## src/rtl/pc_com_pilha.sv

```systemverilog
// Program counter with a hardware return-address stack (call/return/stall/load/increment).
// Define PC_PILHA_CIRCULAR_EN to make a call on a full stack overwrite the oldest entry.
module pc_com_pilha #(
   parameter int                 LARGURA      = 16,
   parameter int                 PROFUNDIDADE = 4,
   parameter int                 PASSO        = 1,
   parameter logic [LARGURA-1:0] VETOR_RESET  = '0
) (
   input  logic                              Clock,
   input  logic                              Reset_n,
   input  logic [LARGURA-1:0]                dadoEntrada,
   input  logic                              habilita_escrita_local,
   input  logic                              habilita_escrita_geral,
   input  logic                              incrementaPC,
   input  logic                              chamada,
   input  logic                              retorno,
   input  logic                              congela,
   input  logic                              limpa_erro,
   output logic [LARGURA-1:0]                dadoSaida,
   output logic [$clog2(PROFUNDIDADE+1)-1:0] ocupacao,
   output logic                              pilha_vazia,
   output logic                              pilha_cheia,
   output logic                              erro_pilha
);

   localparam int IW = (PROFUNDIDADE > 1) ? $clog2(PROFUNDIDADE) : 1;
   localparam int OW = $clog2(PROFUNDIDADE + 1);

   localparam logic [IW-1:0]      IDX_ULTIMO = IW'(PROFUNDIDADE - 1);
   localparam logic [IW-1:0]      IDX_UM     = IW'(1);
   localparam logic [OW-1:0]      OCUP_MAX   = OW'(PROFUNDIDADE);
   localparam logic [OW-1:0]      OCUP_UM    = OW'(1);
   localparam logic [LARGURA-1:0] INCR       = LARGURA'(PASSO);

   // Stack storage carries no reset: entries are only read below the occupancy count.
   logic [LARGURA-1:0] pilha [PROFUNDIDADE];

   // topo is the next slot to write; the most recent entry sits one slot below it.
   logic [IW-1:0]      topo;
   logic [IW-1:0]      topo_seg;
   logic [IW-1:0]      topo_ant;

   logic               habilita;
   logic [LARGURA-1:0] end_retorno;
   logic [LARGURA-1:0] pc_prox;
   logic [OW-1:0]      ocup_prox;
   logic [IW-1:0]      topo_prox;
   logic               empilha;
   logic               erro_novo;
   logic               erro_prox;

   assign habilita    = habilita_escrita_local & habilita_escrita_geral;
   assign end_retorno = dadoSaida + INCR;
   assign topo_seg    = (topo == IDX_ULTIMO) ? '0 : topo + IDX_UM;
   assign topo_ant    = (topo == '0) ? IDX_ULTIMO : topo - IDX_UM;

   always_comb begin
      pc_prox   = dadoSaida;
      ocup_prox = ocupacao;
      topo_prox = topo;
      empilha   = 1'b0;
      erro_novo = 1'b0;

      if (!congela) begin
         if (retorno) begin
            if (!pilha_vazia) begin
               pc_prox   = pilha[topo_ant];
               topo_prox = topo_ant;
               ocup_prox = ocupacao - OCUP_UM;
            end else begin
               erro_novo = 1'b1;
            end
         end else if (chamada) begin
            pc_prox = dadoEntrada;
            if (!pilha_cheia) begin
               empilha   = 1'b1;
               topo_prox = topo_seg;
               ocup_prox = ocupacao + OCUP_UM;
            end else begin
`ifdef PC_PILHA_CIRCULAR_EN
               // When full, topo already points at the oldest entry, so it is overwritten.
               empilha   = 1'b1;
               topo_prox = topo_seg;
`else
               erro_novo = 1'b1;
`endif
            end
         end else if (habilita) begin
            pc_prox = dadoEntrada;
         end else if (incrementaPC) begin
            pc_prox = dadoSaida + INCR;
         end
      end

      // A fresh error in the same cycle beats the clear.
      erro_prox = erro_novo | (erro_pilha & ~limpa_erro);
   end

   always_ff @(posedge Clock) begin
      if (empilha) begin
         pilha[topo] <= end_retorno;
      end
   end

   always_ff @(posedge Clock or negedge Reset_n) begin
      if (!Reset_n) begin
         dadoSaida   <= VETOR_RESET;
         topo        <= '0;
         ocupacao    <= '0;
         pilha_vazia <= 1'b1;
         pilha_cheia <= 1'b0;
         erro_pilha  <= 1'b0;
      end else begin
         dadoSaida   <= pc_prox;
         topo        <= topo_prox;
         ocupacao    <= ocup_prox;
         pilha_vazia <= (ocup_prox == '0);
         pilha_cheia <= (ocup_prox == OCUP_MAX);
         erro_pilha  <= erro_prox;
      end
   end

endmodule

```

## config.mk

```make
export PLATFORM = asap7
export DESIGN_NAME = pc_com_pilha
export DESIGN_NICKNAME = d
export VERILOG_FILES = /design/src/rtl/pc_com_pilha.sv
export SDC_FILE = /design/constraint.sdc
export NUM_CORES = 1
export LEC_CHECK = 0
export ABC_AREA = 1
export BUFFER_PORTS_ARGS = -buffer_cell BUFx2_ASAP7_75t_R
export CAP_MARGIN = 10
export CORE_ASPECT_RATIO = 1.1
export CORE_UTILIZATION = 25
export CORNER = BC
export CTS_BUF_LIST = BUFx8_ASAP7_75t_R BUFx16f_ASAP7_75t_R
export DETAILED_ROUTE_END_ITERATION = 16
export SLEW_MARGIN = 20
export SYNTH_ARGS = -nofsm -noshare
export SYNTH_HDL_FRONTEND = slang
export SYNTH_SLANG_ARGS = --single-unit
```

## constraint.sdc

```tcl
# times in ps, capacitances in fF
create_clock -name Clock -period 160 [get_ports Clock]
set_input_delay 8 -clock Clock [delete_from_list [all_inputs] [get_ports Clock]]
set_output_delay 8 -clock Clock [all_outputs]
set_load 0.5 [all_outputs]
```

After elaboration in Yosys (flattened, before gate mapping). Memories as Yosys holds them, arrays and structs flattened. Index checks and enable logic that the tools add are counted.

Bits in registers: 24. Bits in writable memories: 64. Input bits: 25. Output and inout port bits: 22. Word-level logic and storage cells: 54. Memories: 1.

Memories: pilha (words 4, width 16, rd ports 1, clocked after Yosys merged registers in 0, write ports 1, line 36) `logic [LARGURA-1:0] pilha [PROFUNDIDADE];`.

Add/subtract/negate cells: 5. Equal/unequal tests: 4. Mux-type cells: 27. Bitwise logic cells: 5. Reductions and logical operators: 6.

Operators by type and width (number): $mux W16 (5); $add A16 B1 Y16 const B (1); $mux W3 (5); $mux W2 (6); $mux W1 (11); $ne A2 B2 Y1 const B (2); $reduce_and A4 Y1 (1); $reduce_bool A4 Y1 (1); $add A3 B1 Y3 const B (1); $eq A3 B3 Y1 const B (1); $logic_not A3 Y1 (1); $reduce_and A3 Y1 (1); $sub A3 B1 Y3 const B (1); $add A2 B1 Y2 const B (1); $and A1 B1 Y1 (2); $eq A2 B2 Y1 const B (1); $logic_not A2 Y1 (1); $not A1 Y1 (2); $reduce_bool A2 Y1 (1); $sub A2 B1 Y2 const B (1); $or A1 B1 Y1 (1).

Logic depth before layout (Yosys ltp). Gate-level depths: netlist (run 1).

Depth after elaboration: 6. Gate-level depth with buffers: 9. Depth with buffers taken out: 8.

Worst setup path before layout (run 1). Ideal clock, no wire load.

Kind: register -> register. Start point: reg topo[0]. End point: reg dadoSaida[10]. Library setup time: 5.9 ps. Arrival: 176.8 ps. Slack: -22.7 ps. Cell stages (with the launch flop): 9. Path through: DFFASRHQNx1 INVx2 NOR2x1 BUFx2 NAND2x1 AND4x1 NAND2x1 NAND2x1 OAI21x1.

Cells in the longest elaborated chain, start to end: 5.

RTL lines: from (decl) (line 39) `logic [IW-1:0] topo;`; from (signal assigned) (line 115) `topo <= topo_prox;`; $sub A2 B1 Y2 or $logic_not A2 Y1 (tied branches) (line 55) `assign topo_ant = (topo == '0) ? IDX_ULTIMO : topo - IDX_UM;`; $mux W2 * (line 55); $mem_v2 Z4 W16 *; $mux W16 * (line 66) `if (!pilha_vazia) begin`; $mux W16 * (line 65) `if (retorno) begin`; to (signal assigned) (line 114) `dadoSaida <= pc_prox;`; to (decl) (line 19) `output logic [LARGURA-1:0] dadoSaida,`.

Every way passes the cells marked *; elsewhere a longest branch is shown, timed or not. The select of a mux whose other input is x is not followed. A chain may end at the register's enable or synchronous reset.

Worst setup path after layout (run 1).
Start point: reg pilha_cheia. End point: mem pilha[1][8].

Cells in the longest elaborated chain, start to end: 6.

RTL lines: from (decl) (line 22) `output logic pilha_cheia,`; from (signal assigned) (line 118) `pilha_cheia <= (ocup_prox == OCUP_MAX);`; $mux W1 (line 75) `if (!pilha_cheia) begin`; $mux W1 (line 73) `end else if (chamada) begin`; $mux W1 (line 65); $mux W1 (line 64) `if (!congela) begin`; $mux W1 (line 100) `if (empilha) begin`; $mux W1 (not written as such) (line 101) `pilha[topo] <= end_retorno;`; to (decl) (line 36).

Every way passes these cells.

==> impl_results.md, run 1 <==
* Root Driver: BUFx8
* Min cycle time layout at 178 ps
* FF-to-FF End: pilha[1][8]
* Worst EP arrival at 213 ps
* Count of pins on the block boundary at 47
* Synthesized cell area at 72.9 µm²
* Setup Crit Path Kind: reg -> reg
* Filler instances at 1,355
* Worst EP required at 195 ps
* Via count of the first global-routing pass at 5,227
* Clock-pin slew of the registers on the worst-case setup and hold paths at 13 ps
* Synthesis-to-layout area growth at 33.4%
* Post-synthesis adder-cell area fraction at 0%
* Kind of cell with the highest combined delay on the critical path: simple AND/OR/NAND/NOR gates
* Result of the run: finished, violations left
* Global placement routability congestion at 0.549
* Ys Warns at 1
* Clock buffers created by TritonCTS at 9
* Final design utilization at 33.7%
* Failing checks: negative setup slack
* Num Clock Sinks at 88
* RR Startpoint: pilha_cheia
* Number of buffers inserted by port buffering at 46
* Critical path destination: pilha[1][8]
* Worst IR drop on VDD at 10.2 mV
* Smallest setup slack after layout at -17.7 ps
* Overall routed net length at 1690 µm
* Global-route wire length before repair at 2660 µm
* Cell with the largest stage delay on the worst path: DFFASRHQNx1
* Slew of the pin with the lowest slew margin at 91.1 ps
* Max-slew violation count at 0
* Sequential area share after synthesis at 38.1%
* Average cell area after synthesis at 0.118 µm²
* Number of buffers and inverters on the critical path at 1
* Buffer levels on the longest clock path at 2
* Most frequent cells in the layout: INVx1 (112), AO21x1 (78), BUFx2 (75)
* HP Class: in -> reg
* Sequence of cells on the critical path: AND2x2 -> NAND2x2 -> NOR2x2 -> NAND2x2 -> BUFx6f -> AND2x4 -> AO21x1
* Routed length per placed instance at 1.80 µm
* Crit share post-route at 111%
* Cell types occupying the most area after synthesis: DFFHQNx1 (26%), DFFASRHQNx1 (12%), AO21x1 (9.5%)
* Detail Route Antenna Nets at 0
* Gate Count Post-Synth at 618
* Number of flip-flops and latches in the synthesized netlist at 88
* Max_slew headroom at 71.5%
* Post-place setup slack at -16.9 ps
* Hold Vio Cnt, Final at 0
* Clock tree from TritonCTS: done
* Unrepaired setup endpoints after global routing: true
* Final net count at 827
* DRC violations left at 0
* Post-synth top area cell: DFFHQNx1
* Layout cell share with drive strength beyond 1 at 38.8%
* Reg2reg path depth at 7
* Placed wire-length estimate at 1250 µm
* Setup crit end kind: flip-flop
* Maximum operating frequency at 5630 MHz
* Vias per cell at 5.83
* Vias after detailed routing at 5,468
* Largest net degree at the start of global routing at 24
* Post-Route Hold Slack at 2.27 ps
* Count of unique library cells instantiated by Yosys at 30
* Row count at 66
* Maxcap violations at 0
* Final-report setup violation count at 81
* Iteration count of the initial detailed-routing pass at 4
* Total leakage power at 62.4 nW
* Final antenna diode count at 0
* Total track usage at 5.79%
* Die outline area at 364 µm²
* Instance count on the critical path at 7
* Cell repeated most along the worst path: NAND2x2
* Fin Setup TNS at -877 ps
* Floorplan Core Area at 289 µm²
* Compound-cell area share of the yosys netlist at 20.8%
* CP max FO at 6
* Die Wd at 18.3 µm
* Top cell type's share of synthesized area at 25.6%
* Number of DRC markers in iteration 0 at 60
* Pwr/cell area at 52,900 nW/µm²
* CTS H-tree depth at 3
* XOR/XNOR share of the synthesized area at 2.86%
* Most frequent standard cell in the layout excluding fill and tap cells: INVx1
* Area taken by flip-flops and latches at 27.8 µm²
* Longest individual stage delay on the worst path at 43 ps
* Area of the multi-input gates at 40.0 µm²
* Setup slack of the most critical reg-to-reg path at -18 ps
* Combinational family with the most area after synthesis: simple AND/OR/NAND/NOR gates
* Floorplan die height at 19.9 µm
* Total power consumption of the routed design at 5.15 mW
* Grt total ovfl at 0
* Sort of element at the start of the critical path: flip-flop
* Clock Latency Late Sink at 43 ps
* Starting utilization of the core area at 25.2%
* Worst setup path startpoint: pilha_cheia
* Clock skew at 2.66 ps
* Share of synthesized cell area in and, or, nand and nor gates at 26.9%
==> through the flow <==
stage | area (µm²) | cells
6_report | 97.2 | 938
5_1_grt | 97.2 | 938
4_1_cts | 95.9 | 934
3_5_place_dp | 87.5 | 871
3_3_place_gp | 87.5 | 871
2_1_floorplan | 75.1 | 641
==> kinds of logic (layout without fill, tap and decap cells) <==
kind of cell              count (synthesis)  count (layout)
DFF                                      88              88
other                                     1              24
xor gates and xnor gates                 13              13
buffers and inverters                   150             315
and+or+nand+nor                         217             217
AOI/OAI and AO/OA                       149             149
==> flip-flops by register name, indices dropped and copies added, names as in the netlist <==
| name | flops |
|---|---|
| pilha | 64 |
| pilha_cheia | 1 |
| erro_pilha | 1 |
| dadoSaida | 16 |
| ocupacao | 3 |
| topo | 2 |
| pilha_vazia | 1 |
==> worst min path at each step <==
stage          slack (ps)             from  cells past startpoint             to
4_1_cts               0.2          congela                      5    ocupacao[1]
5_1_grt               0.8   dadoEntrada[4]                      5   dadoSaida[4]
6_report                2  dadoEntrada[13]                      5  dadoSaida[13]
3_5_place_dp           22          Reset_n                      1     erro_pilha
2_1_floorplan         -18          Reset_n                      0    pilha_vazia
3_3_place_gp           22          Reset_n                      1     erro_pilha
==> per-layer routing <==
metal | track usage (%) | part of all wire (%) | vias up | wire length, µm
M1 | - | - | 2258 | -
M2 | 12.4 | 41 | 3006 | 684
M3 | 12.5 | 52 | 165 | 881
M4 | 1.48 | 4.9 | 39 | 82
M5 | 1.61 | 2.3 | 0 | 39
M6 | 0 | 0 | 0 | 0
M7 | 0 | 0 | - | 0
==> repair_timing <==
item	4_1_cts	5_1_grt
hold buffers	28	0
cloned	5	1
setup buffers	19	6
endpoints found under the hold margin	41	0
gates resized for setup	66	22
pin swaps	30	22
endpoints found under the setup margin	80	85
==> Yosys cell counts (all sizes together) <==
| library cell | instances |
|---|---|
| INV | 122 |
| AO21 | 89 |
| NOR2 | 75 |
| DFFHQN | 64 |
| NAND2 | 56 |
| AND2 | 49 |
| BUF | 28 |
| OAI21 | 26 |
| AND3 | 25 |
| DFFASRHQN | 24 |
| AOI21 | 21 |
| XOR2 | 13 |
| AOI22 | 8 |
| AND4 | 6 |
| OR4 | 5 |
| OA21 | 2 |
| OAI22 | 2 |
| AO32 | 1 |
| NAND3 | 1 |
| TIEHI | 1 |
==> worst register-to-register path, delay by kind of cell, from the launching register on <==
kind | cells | stage delay, ps
compound gates | 1 | 11
buf+inv | 1 | 20
flops | 1 | 43
simple gates | 5 | 97
==> final cells by class <==
class / count / share of cell area, %
flip-flops and latches: 88 / 28.6
multi-input cells: 379 / 41.2
clock buffers: 11 / 1.98
repair inverters: 2 / 0.240
tie cells: 24 / 1.08
inverters: 122 / 6.00
clock inverters: 4 / 0.195
well taps: 132 / 3.96
repair buffers: 176 / 16.8
==> report_power, final <==
group          switching [mW]  internal [mW]
registers               0.223           1.48
clock network           0.289          0.316
logic                    1.37           1.47
(Power assumes the default switching activity.)
==> run 2, diff against run 1 <==
--- a/config.mk
+++ b/config.mk
@@ -5,7 +5,6 @@
 export SDC_FILE = /design/constraint.sdc
 export NUM_CORES = 1
 export LEC_CHECK = 0
-export ABC_AREA = 1
 export BUFFER_PORTS_ARGS = -buffer_cell BUFx2_ASAP7_75t_R
 export CAP_MARGIN = 10
 export CORE_ASPECT_RATIO = 1.1
==> run 2 against run 1 <==
Compared with the run above:
- the flow still finishes with violations (negative setup slack)
- clock skew rose by 0.93 ps
- first-iteration DRC count increased by 130%
- total power is 7.6% higher
- clock power is 9.4% higher
- largest cell class unchanged
- die area is 6.7% lower
- largest power group unchanged
==> impl_results.md, run 2 <==
* Result of the run: finished, violations left
* Failing checks: negative setup slack
* Total track usage at 6.03%
* Largest net degree at the start of global routing at 25
* Flip-flop count of the largest register, all copies and words added at 64
* Combinational family with the most area after synthesis: compound AO/OA/AOI/OAI gates
* Worst EP arrival at 231 ps
* Sequential area share after synthesis at 41.1%
* Maxcap violations at 0
* Number of cells in the design after placement at 749
* Crit share post-route at 127%
* Die outline area at 340 µm²
* Total leakage power at 56.5 nW
* Final-report setup violation count at 86
* Cell area after placement at 81.3 µm²
* Reg power frac at 34.8%
* Synth async-reset ratio at 27.3%
* Num Clock Sinks at 88
* Clock tree from TritonCTS: done
* Comb pwr share at 53.2%
* Slew of the pin with the lowest slew margin at 96.9 ps
* Post-synth top area cell: DFFHQNx1
* Vias after detailed routing at 5,260
* Ys Warns at 1
* Layout cell share with drive strength beyond 1 at 48.7%
* Sort of element at the start of the critical path: flip-flop
* Setup Crit Path Kind: reg -> reg
* Max_slew headroom at 69.7%
* Global placement routability congestion at 0.565
* Number of flip-flops and latches in the synthesized netlist at 88
* Detail Route Antenna Nets at 0
* Global-route wire length before repair at 2530 µm
* Gate Count Post-Synth at 512
* Synthesized cell area at 67.5 µm²
* Largest registers: pilha (64), dadoSaida (16), ocupacao (3)
* Unrepaired setup endpoints after global routing: true
* Total power consumption of the routed design at 5.54 mW
* Share of synthesized cell area in and, or, nand and nor gates at 22.2%
* HP Class: in -> reg
* Switching pwr at 1.90 mW
* Clock skew at 3.59 ps
* Synth cell count leaders: DFFHQNx1 (64), AO21x1 (63), NAND2x1 (55), INVx1 (42), OA21x2 (37)
* Cell types occupying the most area after synthesis: DFFHQNx1 (28%), DFFASRHQNx1 (13%), AO21x1 (8.2%)
* DRC violations left at 0
* Filler instances at 1,223
* Placed wire-length estimate at 1150 µm
* Maximum operating frequency at 4910 MHz
* Grt total ovfl at 0
* Buffer levels on the longest clock path at 2
* Setup crit end kind: flip-flop
* Number of DRC markers in iteration 0 at 138
* CP max FO at 5
* Most repeated cell in the gate-level netlist after synthesis: DFFHQNx1
* Die Wd at 17.7 µm
* Switching part of the total power at 34.3%
* Post-synthesis adder-cell area fraction at 0%
* Post-layout instance count excluding filler cells at 806
* Root Driver: BUFx8
* Primary FF master, synth: DFFHQNx1
* Final antenna diode count at 0
* Internal power of the cells at 3.64 mW
* Number of buffers inserted by port buffering at 46
* Compound-cell area share of the yosys netlist at 25.7%
* Register with the highest flop count: pilha
* Cell with the largest stage delay on the worst path: OR5x1
* Post-Route Hold Slack at 1.32 ps
* Hold Vio Cnt, Final at 0
* Floorplan die height at 19.2 µm
* Iteration count of the initial detailed-routing pass at 4
* Count of pins on the block boundary at 47
* Longest individual stage delay on the worst path at 46 ps
* Most frequent standard cell in the layout excluding fill and tap cells: BUFx3
* Average cell area after synthesis at 0.132 µm²
* Final non-filler cell area at 89.8 µm²
* Smallest setup slack after layout at -43.8 ps
* Clock Latency Late Sink at 43 ps
* Max-slew violation count at 0
* Vias per cell at 6.53
* Clock buffers created by TritonCTS at 9
* Count of unique library cells instantiated by Yosys at 33
* XOR/XNOR share of the synthesized area at 4.06%
* Routed length per placed instance at 2.09 µm
* Post-place setup slack at -43.2 ps
* Clock-pin slew of the registers on the worst-case setup and hold paths at 14 ps
* Min cycle time layout at 204 ps
* Pwr/cell area at 61,700 nW/µm²
* Floorplan Core Area at 265 µm²
* Starting utilization of the core area at 25.4%
* Worst IR drop on VDD at 16.0 mV
* Top cell type's share of synthesized area at 27.7%
* Via count of the first global-routing pass at 4,719
* Overall routed net length at 1690 µm
* Final net count at 700
* Most frequent cells in the layout: BUFx3 (66), DFFHQNx1 (64), AO21x1 (63)
* Clk network pwr share at 12.0%
* Synthesis-to-layout area growth at 33.1%
* Row count at 63
* CTS H-tree depth at 3
* Worst EP required at 188 ps
* Sequence of cells on the critical path: OR5x1 -> BUFx3 -> OR3x1 -> XNOR2x2 -> AO21x1 -> AO22x1
[run 2: cell count changes in the layout (fill, tap and decap cells not counted), moves of 20 or more]
cell,change
INVx1,-72
OA21x2,+35
OA211x2,+32
AND2x4,-24
OAI21x1,-23
NOR2x1,-20
NOR2x2,-20
[run 2: area by class of cell]
type,count,area [µm²],share of cell area (%)
multi-input cells,344,37.1,41.4
flip-flops and latches,88,27.8,30.9
repair buffers,165,15.8,17.6
well taps,126,3.67,4.09
inverters,43,1.94,2.16
clock buffers,10,1.90,2.11
tie cells,24,1.05,1.17
clock inverters,6,0.510,0.568
[run 2: logic make-up (layout without fill, tap and decap cells)]
logic type | after synthesis | count (layout)
buffers and inverters | 79 | 224
other | 1 | 24
and+or+nand+nor | 166 | 166
DFF | 88 | 88
xor gates and xnor gates | 17 | 17
AOI/OAI and AO/OA | 161 | 161
[run 2: per-layer routing]
layer	up-vias	global-route usage, %	wire [µm]
M6	0	0	0
M4	37	1.18	128
M7	-	0	0
M2	2938	13.4	632
M5	0	1.62	42
M3	236	12.9	884
M1	2049	-	-
[run 2: metrics by stage]
stage | setup TNS [ps] | utilization, %
2_1_floorplan | -1911 | -
3_3_place_gp | -2152 | 30.6
3_5_place_dp | -2217 | 30.6
4_1_cts | -2189 | 33.2
5_1_grt | -2616 | 33.8
6_report | -2352 | 33.8
[run 2: worst max-delay path, delay by kind of cell, from the launching register on]
family / cells / cell delay, ps
and+or+nand+nor: 2 / 69
DFF: 1 / 43
AOI/OAI and AO/OA: 2 / 29
xor gates and xnor gates: 1 / 25
buffers and inverters: 1 / 22
[run 2: what timing repair did]
item	in CTS	in global routing
cloned	8	2
pin swaps	23	23
hold endpoints to repair	28	0
resized for setup	28	29
setup buffers	21	2
hold buffers	10	0
endpoints found under the setup margin	85	86
[run 2: final timing paths]
| check | to | slack [ps] | start | cells after the start |
|---|---|---|---|---|
| max | dadoSaida[7] | -44 | dadoSaida[0] | 6 |
| min | dadoSaida[15] | 1 | dadoEntrada[15] | 3 |
| max reg2reg | dadoSaida[7] | -44 | dadoSaida[0] | 6 |
| min reg2reg | pilha[2][9] | 45 | pilha[2][9] | 2 |
| max in group asynchronous | pilha_vazia | 112 | Reset_n | 4 |
| min in group asynchronous | ocupacao[2] | 8 | Reset_n | 4 |
[run 2: power groups by stage]
| stage | Clock (mW) | Combinational, mW | Sequential, mW |
|---|---|---|---|
| floorplan | 0 | 1.94 | 1.91 |
| global placement | 0 | 2.60 | 1.91 |
| detailed placement | 0 | 2.59 | 1.91 |
| CTS | 0.667 | 2.90 | 1.89 |
| global route | 0.690 | 3.06 | 1.95 |
| finish | 0.663 | 2.95 | 1.93 |
==> run 3, diff against run 2 <==
==> constraint.sdc (replaced) <==
# times in ps, capacitances in fF
create_clock -name Clock -period 220 [get_ports Clock]
set_input_delay 11 -clock Clock [delete_from_list [all_inputs] [get_ports Clock]]
set_output_delay 11 -clock Clock [all_outputs]
set_load 0.5 [all_outputs]
==> run 3 against run 2 <==
Compared with the run above:
- the flow now finishes without violations
- clock skew decreased by 0.64 ps
- design area decreased by 12%
- first-iteration DRC count decreased by 11%
- wire length decreased by 12%
- global-route usage decreased by 0.58 points
- non-clock buffer count decreased by 82
- critical endpoint is now dadoSaida[6]
- final cell count decreased by 10%
- flip-flop and latch count unchanged
- via count decreased by 7.7%
- hold slack improved by 2.9 ps
- largest power group unchanged
- core utilization decreased by 4.2 points
==> impl_results.md, run 3 (synthesized netlist as in run 2, its figures left out) <==
* Synthesis-to-layout area growth at 16.5%
* Global-route wire length before repair at 2320 µm
* Die Wd at 17.7 µm
* Result of the run: completed
* Area taken by flip-flops and latches at 27.8 µm²
* Worst IR drop on VDD at 11.6 mV
* Vias after detailed routing at 4,853
* M2 Track Usage GR at 12.5%
* Root Driver: BUFx8
* Sort of element at the start of the critical path: flip-flop
* CTS H-tree depth at 3
* Internal power of the cells at 2.28 mW
* Unrepaired setup endpoints after global routing: false
* Most frequent standard cell in the layout excluding fill and tap cells: DFFHQNx1
* Layout cell share with drive strength beyond 1 at 36.0%
* Starting utilization of the core area at 25.4%
* Switching pwr at 1.21 mW
* Iteration count of the initial detailed-routing pass at 4
* Buffer levels on the longest clock path at 2
* Floorplan Core Area at 265 µm²
* Clock tree from TritonCTS: done
* Clk network pwr share at 13.7%
* Worst EP arrival at 252 ps
* Filler instances at 1,190
* Placed wire-length estimate at 1050 µm
* Max_slew headroom at 69.4%
* Maxcap violations at 0
* Maximum operating frequency at 4660 MHz
* Number of DRC markers in iteration 0 at 123
* Switching part of the total power at 34.7%
* DRC violations left at 0
* Overall routed net length at 1490 µm
* Via count of the first global-routing pass at 4,464
* Hold Vio Cnt, Final at 0
* Final design utilization at 29.6%
* Clock-pin slew of the registers on the worst-case setup and hold paths at 13 ps
* Busiest layer in global routing: M2
* Crit share post-route at 97.5%
* Largest registers: pilha (64), dadoSaida (16), ocupacao (3)
* Largest net degree at the start of global routing at 33
* Final net count at 618
* Global routing usage on M4 at 1.14%
* Floorplan die height at 19.2 µm
* Clock buffers created by TritonCTS at 9
* Comb pwr share at 46.1%
* Clock Latency Late Sink at 42 ps
* Post-layout instance count excluding filler cells at 724
* Register with the highest flop count: pilha
* Count of pins on the block boundary at 47
* Global placement routability congestion at 0.582
* Worst EP required at 258 ps
* Detail Route Antenna Nets at 0
* Final-report setup violation count at 0
* Number of cells in the design after placement at 697
* Reg power frac at 40.2%
* Final antenna diode count at 0
* Clock skew at 2.95 ps
* Slew of the pin with the lowest slew margin at 98.0 ps
* Total track usage at 5.45%
* Setup crit end kind: flip-flop
* Routed length per placed instance at 2.06 µm
* Fin Setup TNS at 0 ps
* CP max FO at 11
* Area of the multi-input gates at 35.1 µm²
* Number of buffers inserted by port buffering at 46
* Most frequent cells in the layout: DFFHQNx1 (64), AO21x1 (63), BUFx2 (57)
* HP Class: in -> reg
* Total leakage power at 44.3 nW
* Row count at 63
* Die outline area at 340 µm²
* Max-slew violation count at 0
* Flip-flop count of the largest register, all copies and words added at 64
* Setup Crit Path Kind: reg -> reg
* Vias per cell at 6.70
* Post-Route Hold Slack at 4.25 ps
* Routing usage on M3 at 11.2%
* Pwr/cell area at 44,400 nW/µm²
* Grt total ovfl at 0
* Min cycle time layout at 214 ps
* Num Clock Sinks at 88
-- run 3: cell count changes in the layout (fill, tap and decap cells not counted), moves of 21 or more --
cell and delta:
NAND2x2 -21, BUFx6f -31, NAND2x1 +21, BUFx3 -45
-- run 3: layout make-up --
type / count / area share [%]
inverter: 43 / 2.41
clock inverter: 5 / 0.427
tie: 24 / 1.34
sequential: 88 / 35.3
timing repair buffer: 83 / 8.55
clock buffer: 11 / 2.63
multi-input combinational: 344 / 44.7
tap: 126 / 4.67
-- run 3: path summary, 6_finish.rpt --
kind / start / end / slack, ps / cells after the start
worst max register to register: topo[1] / dadoSaida[6] / 6 / 6
worst min register to register: pilha[1][15] / pilha[1][15] / 44 / 2
worst min-delay path: dadoEntrada[0] / dadoSaida[0] / 4 / 4
min in group asynchronous: Reset_n / pilha_vazia / 6 / 5
max in group asynchronous: Reset_n / dadoSaida[7] / 170 / 5
worst max-delay path: topo[1] / dadoSaida[6] / 6 / 6
-- run 3: layer usage --
| metal | vias up | routed length (µm) |
|---|---|---|
| M3 | 219 | 757 |
| M5 | 0 | 40 |
| M6 | 0 | 0 |
| M7 | - | 0 |
| M4 | 42 | 100 |
| M2 | 2705 | 592 |
| M1 | 1887 | - |
-- run 3: critical path, stage by stage, from the launching register on --
cell and delay [ps]:
DFFASRHQNx1 57, INVx1 36, NAND2x1 22, BUFx3 25, OAI22x1 12, OR4x1 26
OA211x2 27
-- run 3: timing repair --
item	4_1_cts	5_1_grt
setup buffers	0	0
hold endpoints to repair	28	0
hold buffers	11	0
gates resized for setup	0	0
-- run 3: power by group through the flow --
stage               Combinational [mW]  Clock, mW  Sequential [mW]
floorplan                         1.35          0             1.38
global placement                  1.59          0             1.42
detailed placement                1.60          0             1.42
CTS                               1.61      0.481             1.40
global route                      1.68      0.498             1.42
finish                            1.61      0.479             1.40
-- run 3: stage by stage --
stage	worst slack (ps)	instance area, µm²	total power [mW]
floorplan	4.60	68.5	2.73
CTS	7.99	78.6	3.49
finish	5.56	78.6	3.49
global route	0.831	78.6	3.60
detailed placement	9.67	75.4	3.02
global placement	12.0	75.4	3.02
